`config.mk`:
```
export PLATFORM = ihp-sg13g2
export DESIGN_NAME = reg_file_sb
export DESIGN_NICKNAME = d
export VERILOG_FILES = /design/src/rtl/reg_file_pkg.sv /design/src/rtl/reg_scoreboard.sv /design/src/rtl/reg_file_sb.sv
export SDC_FILE = /design/constraint.sdc
export NUM_CORES = 1
export LEC_CHECK = 0
export ABC_AREA = 1
export BUFFER_PORTS_ARGS = -buffer_cell sg13g2_buf_2
export CAP_MARGIN = 0
export CORE_MARGIN = 20
export CORE_UTILIZATION = 24
export DETAILED_ROUTE_END_ITERATION = 10
export GPL_ROUTABILITY_DRIVEN = 1
export PLACE_DENSITY_LB_ADDON = 0.08
export SKIP_CTS_REPAIR_TIMING = 1
export SLEW_MARGIN = 0
export SYNTH_ARGS = -nofsm -noshare
export SYNTH_HDL_FRONTEND = slang
export SYNTH_HIERARCHICAL = 1
export SYNTH_SLANG_ARGS = --single-unit
export TNS_END_PERCENT = 100
```
`constraint.sdc`:
```
create_clock -name clk -period 14.48 [get_ports clk]
set_input_delay 2.896 -clock clk [delete_from_list [all_inputs] [get_ports clk]]
set_output_delay 2.896 -clock clk [all_outputs]
set_load 0.01 [all_outputs]
```
`src/rtl/reg_file_pkg.sv`:
```
// Shared sizing, limits and busy-vector helpers for the register file.
// Exports addr_w(), reg_live(), onehot() and busy_vec_t.
package reg_file_pkg;

  localparam int MIN_REGS = 2;
  localparam int MAX_REGS = 64;
  localparam int MIN_RD   = 1;
  localparam int MAX_RD   = 4;

  typedef logic [MAX_REGS-1:0] busy_vec_t;

  function automatic int addr_w(input int n);
    return (n <= 2) ? 1 : $clog2(n);
  endfunction

  // A register that really holds state: in range, and not a hardwired r0.
  function automatic logic reg_live(
    input int a,
    input int n,
    input bit z
  );
    return (a < n) && !(z && a == 0);
  endfunction

  function automatic busy_vec_t onehot(
    input int   idx,
    input logic en
  );
    busy_vec_t m;
    m = '0;
    if (en && idx >= 0 && idx < MAX_REGS)
      m[idx] = 1'b1;
    return m;
  endfunction

endpackage

```
`src/rtl/reg_scoreboard.sv`:
```
// Pending-write scoreboard: reservations set, writebacks clear.
// Ports: clk, rst, wr_en/wr_addr, rsv_valid/rsv_addr, rsv_ready, busy_vec.
module reg_scoreboard
  import reg_file_pkg::*;
#(
  parameter int NUM_REGS = 16,
  parameter bit ZERO_REG = 1'b1,
  parameter int AW       = 4
) (
  input  logic                clk,
  input  logic                rst,
  input  logic                wr_en,
  input  logic [AW-1:0]       wr_addr,
  input  logic                rsv_valid,
  input  logic [AW-1:0]       rsv_addr,
  output logic                rsv_ready,
  output logic [NUM_REGS-1:0] busy_vec
);

  logic [NUM_REGS-1:0] busy_q;
  logic [NUM_REGS-1:0] set_m;
  logic [NUM_REGS-1:0] clr_m;
  logic                wr_ok;
  logic                rsv_ok;
  logic                rsv_busy;
  logic                rsv_acc;

  assign wr_ok  = wr_en &&
                  reg_live(int'(wr_addr), NUM_REGS, ZERO_REG);
  assign rsv_ok = reg_live(int'(rsv_addr), NUM_REGS, ZERO_REG);

  always_comb begin
    rsv_busy = 1'b0;
    if (rsv_ok)
      rsv_busy = busy_q[rsv_addr];
  end

  // A writeback landing on the same edge frees the slot for a new owner.
  assign rsv_ready = !rsv_busy ||
                     (wr_en && wr_addr == rsv_addr);
  assign rsv_acc   = rsv_valid && rsv_ready && rsv_ok;

  assign set_m = NUM_REGS'(onehot(int'(rsv_addr), rsv_acc));
  assign clr_m = NUM_REGS'(onehot(int'(wr_addr), wr_ok));

  // Set after clear: a same-register reserve outlives the writeback.
  always_ff @(posedge clk or posedge rst) begin
    if (rst)
      busy_q <= '0;
    else
      busy_q <= (busy_q & ~clr_m) | set_m;
  end

  assign busy_vec = busy_q;

endmodule

```
`src/rtl/reg_file_sb.sv`:
```
// Register file with writeback bypass and pending-write scoreboard.
// Ports: rd_addr/rd_data/rd_busy, wr_*, rsv_valid/rsv_addr/rsv_ready, busy_vec.
module reg_file_sb
  import reg_file_pkg::*;
#(
  parameter int DATA_W   = 16,
  parameter int NUM_REGS = 16,
  parameter int NUM_RD   = 2,
  parameter bit ZERO_REG = 1'b1
) (
  input  logic                     clk,
  input  logic                     rst,
  input  logic [NUM_RD*addr_w(NUM_REGS)-1:0] rd_addr,
  output logic [NUM_RD*DATA_W-1:0] rd_data,
  output logic [NUM_RD-1:0]        rd_busy,
  input  logic                     wr_en,
  input  logic [addr_w(NUM_REGS)-1:0] wr_addr,
  input  logic [DATA_W-1:0]        wr_data,
  input  logic                     rsv_valid,
  input  logic [addr_w(NUM_REGS)-1:0] rsv_addr,
  output logic                     rsv_ready,
  output logic [NUM_REGS-1:0]      busy_vec
);

  localparam int AW = addr_w(NUM_REGS);

  if (NUM_REGS < MIN_REGS || NUM_REGS > MAX_REGS)
    $error("NUM_REGS out of range");
  if (NUM_RD < MIN_RD || NUM_RD > MAX_RD)
    $error("NUM_RD out of range");

  logic [DATA_W-1:0] mem [NUM_REGS];
  logic              wr_ok;

  assign wr_ok = wr_en &&
                 reg_live(int'(wr_addr), NUM_REGS, ZERO_REG);

  always_ff @(posedge clk or posedge rst) begin
    if (rst) begin
      for (int r = 0; r < NUM_REGS; r++)
        mem[r] <= '0;
    end else if (wr_ok) begin
      mem[wr_addr] <= wr_data;
    end
  end

  reg_scoreboard #(
    .NUM_REGS (NUM_REGS),
    .ZERO_REG (ZERO_REG),
    .AW       (AW)
  ) u_sb (
    .clk       (clk),
    .rst       (rst),
    .wr_en     (wr_en),
    .wr_addr   (wr_addr),
    .rsv_valid (rsv_valid),
    .rsv_addr  (rsv_addr),
    .rsv_ready (rsv_ready),
    .busy_vec  (busy_vec)
  );

  for (genvar i = 0; i < NUM_RD; i++) begin : g_rd
    logic [AW-1:0]     a;
    logic [DATA_W-1:0] d;
    logic              b;

    assign a = rd_addr[i*AW +: AW];

    // Dead addresses (r0, out of range) never bypass and never stall.
    always_comb begin
      d = '0;
      b = 1'b0;
      if (reg_live(int'(a), NUM_REGS, ZERO_REG)) begin
        if (wr_en && wr_addr == a) begin
          d = wr_data;
        end else begin
          d = mem[a];
          b = busy_vec[a];
        end
      end
    end

    assign rd_data[i*DATA_W +: DATA_W] = d;
    assign rd_busy[i] = b;
  end

endmodule
```
==> metrics.cfg, run 1 <==
[cts]
numCtsBuffers=41
clk_pin_slew_ps=20
clk_latency_ps=280
cts_tree=built
clock_sinks=255
root_buffer=buf_16
cts_buffer_depth=3
cts_max_level=3

[timing]
maxSlewViolCount=0
tightest_slew_ps=570
post-route-min-period_ps=7960
fin_crit_sh=0.549
tns_ps=0
max_slew_margin=0.773
finalHoldViolCount=0
worst_clock_skew_ps=1.94
rsz0062_at_grt=false
fmax_mhz=126
worst_slack_ps=6520
setup_viol_count_final=0
drv_fanout=0

[logic_synthesis]
yosysUniqueCellTypes=28
synth-simple-area-share=0.334
synth_most_common_cell=nand2_1
yosysSeqAreaShare=0.394
synth.area.mux_share=0
synth_area_leader_cell=dfrbpq_1
synth_area_sq_um=31700
yosys_warnings=4
syn_nets=2544
synth_commonest_cells=nand2_1, o21ai_1, dfrbpq_1
ys.flop_type=dfrbpq_1
syn_inst=2508
synth_area_leaders=dfrbpq_1, nand2_1, o21ai_1
synth.avg_cell_area_sq_um=12.7
synth_comb_area_leader=simple AND/OR/NAND/NOR gates
synth_compound_area_frac=0.129
synthXorXnorAreaFrac=0.00366
synth_top_area_share=0.394
synth_seq_cells=255

[detailed_routing]
ant_nets=0
drt_first_iter_violations=661
drtPass1Iterations=5
wl_metal4_um=1760
vias=16400
wl_metal3_um=50000
drt-vias-per-instance=6.12
routed_wl_um=99300
routedWlPerCell_um=37.1
wl_metal2_um=47300
drc=0

[cells_and_area]
num_antenna_cells=0
fillers=9385
seq_area_sq_um=12500
area_growth_pct=3.78
final_layout_size_suffix_gt1_frac=0.0691
multiInputGateArea_sq_um=14800
finalNetCount=2714
final_cell_count_no_fill=2677

[placed_design]
place.gp.congestion=0.520
portBuffers=85
dp.cells=2635
dp_slack_ps=6510
hpwlAfterDp_um=80000

[global_routing]
grt_use_metal3=0.143
grt_max_degree=9
metal4_usage=0.000230
overflow=0
grt_antenna_before_repair=0
grt_pass1_vias=17200
grt-busiest-layer=Metal2
grt_first_pass_wirelength_um=142000
grt_usage=0.0787
metal2_usage=0.174

[floorplan]
nWellTaps=0
io-pin-count=87
die_x_um=404
die_h_um=404
core_sq_um=130000
die_area_sq_um=163000
start_util=0.243
core.rowCount=95

[setup_path]
cp_cell_sequence=buf_2 > buf_1 > buf_1 > nand2_1 > buf_1 > buf_1 > a21oi_1 > nor2_1 > nand2_1 > nand2_1 > a21oi_1 > buf_2
crit_arrival_ps=5060
crit_buf_inv=6
rrSetupSlack_ps=13120
worstPathMaxFanout=8
cp-start-kind=input pin
worst-setup-path-type=input pin to output port
endpoint_kind=output port
path_delay_family=buffers and inverters
slowest_stage=nand2_1
crit_path_frequent_cell=buf_1
cp_data_required_time_ps=11580
critPathMaxStageDelay_ps=440

[power_and_ir_drop]
peakVddDrop_v=0.00208
p_leak_nw=6170
power_density_nw_per_um2=68.0

[flow_run]
maxCapViolCount=0

[status]
status=finished clean

[worst_hold_path]
hp-class=register to register

## registers in the layout, indices dropped and copies added (netlist names)
name / count
mem: 240
u_sb/busy_vec: 15
## stage by stage
stage	utilization	hold WS, ps	cell area [sq um]	total power [mW]
floorplan	-	267	31700	1.47
global placement	0.238	279	31100	1.60
detailed placement	0.238	281	31100	1.60
CTS	0.252	290	32900	2.25
global route	0.252	295	32900	2.34
finish	0.252	288	32900	2.24
## cell type report
cell class / count / area share
clock inverter: 1 / 0.000165
tie: 1 / 0.000220
inverter: 193 / 0.0346
clock buffer: 41 / 0.0565
timing repair buffer: 341 / 0.0798
sequential: 255 / 0.379
multi-input combinational: 1845 / 0.449
## path summary, 6_finish.rpt
kind	startpoint	end	cells after the start
min in group asynchronous	rst	u_sb/busy_vec[15]	2
hold reg to reg	mem[172]	mem[172]	2
setup / recovery	rd_addr[4]	rd_data[31]	12
setup reg to reg	u_sb/busy_vec[9]	u_sb/busy_vec[4]	11
hold / removal	mem[172]	mem[172]	2
max in group asynchronous	rst	mem[221]	8
## per-layer routing
| metal | share of wire | up-vias |
|---|---|---|
| Metal5 | 0.0022 | - |
| Metal4 | 0.018 | 8 |
| Metal2 | 0.48 | 7746 |
| Metal3 | 0.50 | 281 |
| Metal1 | - | 8359 |
## logic make-up after synthesis
logic type,Yosys count
AND/OR/NAND/NOR,1399
AO/OA/AOI/OAI,438
buffers and inverters,407
flip-flops,255
XOR/XNOR,8
other,1
## power by group
group          total [mW]  internal (mW)  switching (mW)
sequential           1.22           1.15          0.0721
clock               0.653          0.413           0.234
combinational       0.370          0.127           0.243
## worst reg2reg max path: stages (launching register included)
cell and delay (ps):
dfrbpq_1 250, nand3_1 80, nand2_1 50, nor2_1 80
nor2b_1 50, nor2_1 90, nand2_1 80, nand2_2 40
buf_1 150, buf_1 180, nand3_1 120, nand2_1 60
## cell usage in the layout, fill, tap and decap left out, drive strengths merged
master,instances
nand2b,6
a22oi,4
nor3,5
nand3,142
inv,194
nand4,1
a21oi,143
o21ai,291
nor2,227
nand2,979
nor2b,39
buf,382
xor2,4
xnor2,4
dfrbpq,255
tielo,1
Note: power is estimated with default switching activity, not from simulation.
==> run 2: changes to the inputs <==
==> constraint.sdc (replaced) <==
create_clock -name clk -period 6.8 [get_ports clk]
set_input_delay 1.36 -clock clk [delete_from_list [all_inputs] [get_ports clk]]
set_output_delay 1.36 -clock clk [all_outputs]
set_load 0.01 [all_outputs]
==> metrics.cfg, run 2 (same netlist as run 1, synthesis figures left out) <==
[cts]
clock_sinks=255
cts_buffer_depth=3
numCtsBuffers=41
clk_latency_ps=270
clk_pin_slew_ps=30
cts_max_level=3
cts_tree=built
root_buffer=buf_16

[worst_hold_path]
min_to=mem[228]
hp-class=register to register
min-delay-start=mem[228]
holdPathStages=2

[cells_and_area]
finalNetCount=2715
final_cell_mix=nand2_1, o21ai_1, buf_1
seq_area_sq_um=12500
final_common_cell=nand2_1
fillers=9309
area_growth_pct=3.81
multiInputGateArea_sq_um=14800
num_antenna_cells=0
largest_reg_flops=240
fin_util=0.252
final_layout_size_suffix_gt1_frac=0.0691
top_register=mem

[setup_path]
crit_path_frequent_cell=buf_1
reg2reg_depth=11
cp_cell_sequence=buf_2 > buf_1 > buf_1 > buf_1 > buf_1 > buf_1 > buf_1 > nor2_1 > nor2_1 > nand2_1 > nand2_1 > nand2_1 > nand2_1 > nand2_1 > a21oi_2 > buf_2
cp_data_required_time_ps=5440
crit_arrival_ps=3350
critPathMaxStageDelay_ps=240
cp-start-kind=input pin
worstPathMaxFanout=8
slowest_stage=buf_1
r2r-start=u_sb/busy_vec[5]
worst-setup-path-type=input pin to output port
endpoint_kind=output port
rrSetupSlack_ps=5450
r2r_end=u_sb/busy_vec[11]

[timing]
finalHoldViolCount=0
tightest_slew_ps=526
post-route-min-period_ps=4710
tns_ps=0
drv_fanout=0
fin_crit_sh=0.693
hold_ws_ps=285
maxSlewViolCount=0
max_slew_margin=0.790
fmax_mhz=212
worst_slack_ps=2090
worst_clock_skew_ps=1.29
rsz0062_at_grt=false
setup_viol_count_final=0

[detailed_routing]
wl_metal4_um=1050
routedWlPerCell_um=36.8
drt_first_iter_violations=698
routed_wl_um=98500
ant_nets=0
wl_metal3_um=50700
wl_metal2_um=46700
drtPass1Iterations=4
drt-vias-per-instance=6.06
vias=16200
drc=0

[floorplan]
io-pin-count=87
die_area_sq_um=163000
die_x_um=404
core.rowCount=95
die_h_um=404
start_util=0.243
core_sq_um=130000
nWellTaps=0

[status]
status=finished clean

[power_and_ir_drop]
power_density_nw_per_um2=145
p_leak_nw=6190
peakVddDrop_v=0.00274

[global_routing]
grt_first_pass_wirelength_um=141000
grt_max_degree=9
overflow=0
grt_antenna_before_repair=0
grt_usage=0.0782
grt_pass1_vias=17100

[placed_design]
portBuffers=85
dp_slack_ps=2060
hpwlAfterDp_um=78700
place.gp.congestion=0.529

[flow_run]
maxCapViolCount=0

run 2: cell types whose count changed in the layout (fill, tap and decap cells not counted):
cell / previous run / this run
buf_1: 256 / 257
run 2: how the worst max path moves through the flow:
stage / cells past startpoint / to / startpoint
6_report: 16 / rd_data[1] / rd_addr[2]
5_1_grt: 16 / rd_data[11] / rd_addr[2]
4_1_cts: 16 / rd_data[1] / rd_addr[2]
3_5_place_dp: 16 / rd_data[1] / rd_addr[2]
3_3_place_gp: 16 / rd_data[1] / rd_addr[2]
2_1_floorplan: 1 / mem[0] / rst
run 2: area by class of cell:
cell class / count / share of cell area
inverter: 193 / 0.0346
clock inverter: 1 / 0.000165
tie: 1 / 0.000220
clock buffer: 41 / 0.0564
multi-input combinational: 1845 / 0.449
timing repair buffer: 342 / 0.0800
sequential: 255 / 0.379
run 2: metrics by stage:
stage          instances  power [mW]  instance area (sq um)
5_1_grt             2678        4.98                  32900
4_1_cts             2678        4.79                  32900
3_3_place_gp        2636        3.40                  31100
3_5_place_dp        2636        3.40                  31100
6_report            2678        4.76                  32900
2_1_floorplan       2508        3.12                  31700
run 2: worst max-delay path, delay by kind of cell:
kind	cells	cell delay, ps
buffers and inverters	8	1390
and+or+nand+nor	7	490
AOI/OAI and AO/OA	1	100
run 2: power by group:
group          switching (mW)  internal (mW)  total [mW]
Sequential              0.152           2.44        2.59
Clock                   0.506          0.879        1.39
Combinational           0.510          0.271       0.781
Total                    1.17           3.59        4.76
run 2: layer usage:
layer,global-route usage,part of all wire,vias up
Metal2,0.168,0.47,7721
Metal3,0.145,0.52,140
Metal4,0.000793,0.011,0
Metal1,-,-,8360
Metal5,0,0,-
==> run 3: changes to the inputs <==
==> constraint.sdc (replaced) <==
create_clock -name clk -period 4.76 [get_ports clk]
set_input_delay 0.952 -clock clk [delete_from_list [all_inputs] [get_ports clk]]
set_output_delay 0.952 -clock clk [all_outputs]
set_load 0.01 [all_outputs]
==> metrics.cfg, run 3 (same netlist as run 1, synthesis figures left out) <==
[status]
status=finished clean

[detailed_routing]
vias=16500
drc=0
drt_first_iter_violations=767
drt-vias-per-instance=6.12
drtPass1Iterations=4
routedWlPerCell_um=36.5
routed_wl_um=98400
ant_nets=0

[timing]
maxSlewViolCount=0
tns_ps=0
worst_clock_skew_ps=2.55
rsz0062_at_grt=false
setup_viol_count_final=0
drv_fanout=0
fmax_mhz=268
max_slew_margin=0.778
fin_crit_sh=0.783
finalHoldViolCount=0
post-route-min-period_ps=3730
tightest_slew_ps=558

[cells_and_area]
area_growth_pct=4.20
fillers=9357
largest_reg_flops=240
seq_area_sq_um=12500
final_common_cell=nand2_1
num_antenna_cells=0
final_layout_size_suffix_gt1_frac=0.0705
top_register=mem
final_cell_mix=nand2_1, o21ai_1, buf_1
multiInputGateArea_sq_um=14800
finalNetCount=2731
fin_util=0.253

[global_routing]
grt_first_pass_wirelength_um=141000
overflow=0
grt_max_degree=9
grt_antenna_before_repair=0
grt_pass1_vias=17000
grt_usage=0.0779

[placed_design]
place.gp.congestion=0.513
portBuffers=85
hpwlAfterDp_um=79500

[setup_path]
worstPathMaxFanout=8
endpoint_kind=output port
critPathMaxStageDelay_ps=290
cp_cell_sequence=buf_2 > buf_2 > inv_4 > buf_1 > buf_1 > buf_1 > buf_1 > nand2_1 > nand3_1 > nand2_1 > nand2_1 > nand2_1 > nor2b_1 > a21oi_1 > buf_2
cp-start-kind=input pin
worst-setup-path-type=input pin to output port
cp_data_required_time_ps=3810
slowest_stage=buf_1
crit_arrival_ps=2770

[floorplan]
core_sq_um=130000
core.rowCount=95
die_area_sq_um=163000
start_util=0.243
io-pin-count=87
die_h_um=404
die_x_um=404
nWellTaps=0

[power_and_ir_drop]
peakVddDrop_v=0.00349
power_density_nw_per_um2=205
p_leak_nw=6160

[cts]
cts_buffer_depth=3
clock_sinks=255
clk_latency_ps=270
clk_pin_slew_ps=30
cts_max_level=3
root_buffer=buf_16
cts_tree=built
numCtsBuffers=41

[flow_run]
maxCapViolCount=0

[worst_hold_path]
hp-class=register to register

[run 3: cell types whose count changed in the layout (fill, tap and decap cells not counted)]
cell / change
inv_2: +1
buf_1: +12
buf_2: +4
inv_1: -1
[run 3: worst max-delay path: cells and delay by family]
family / cells / cell delay (ps)
compound gates: 1 / 70
buf+inv: 8 / 1310
simple gates: 6 / 430
[run 3: area by class of cell]
class	instances	area share
Tie cell	1	0.000219
Sequential cell	255	0.378
Timing Repair Buffer	358	0.0834
Clock buffer	41	0.0562
Inverter	193	0.0346
Multi-Input combinational cell	1845	0.448
Clock inverter	1	0.000165
[run 3: routing by layer]
metal   vias up  part of all wire  routed length [um]  track usage
Metal5        -          0.000061                   6            0
Metal4        2             0.021                2030     0.000742
Metal3      265              0.47               46300        0.133
Metal2     7806              0.51               50100        0.182
Metal1     8404                 -                   -            -
[run 3: path summary, 6_finish.rpt]
| kind | startpoint | to | slack [ps] | depth (start not counted) |
|---|---|---|---|---|
| max | rd_addr[4] | rd_data[24] | 1030 | 15 |
| min | mem[181] | mem[181] | 290 | 2 |
| max reg2reg | u_sb/busy_vec[11] | u_sb/busy_vec[7] | 3450 | 11 |
| min reg2reg | mem[181] | mem[181] | 290 | 2 |
| max in group asynchronous | rst | mem[96] | 2590 | 6 |
| min in group asynchronous | rst | mem[197] | 1040 | 2 |
[run 3: power by group]
group          switching [mW]  internal, mW  total, mW
Combinational           0.713         0.389       1.10
Sequential              0.208          3.48       3.69
Clock                   0.713          1.26       1.97
[run 3: stage by stage]
stage / hold slack [ps] / power (mW) / area (sq um) / std cells / setup slack, ps
CTS: 289 / 6.81 / 33100 / 2694 / 1040
finish: 286 / 6.77 / 33100 / 2694 / 1030
detailed placement: 281 / 4.83 / 31200 / 2652 / 1050
global placement: 279 / 4.83 / 31200 / 2652 / 1070
global route: 299 / 7.08 / 33100 / 2694 / 786
floorplan: 267 / 4.43 / 31700 / 2508 / 1540
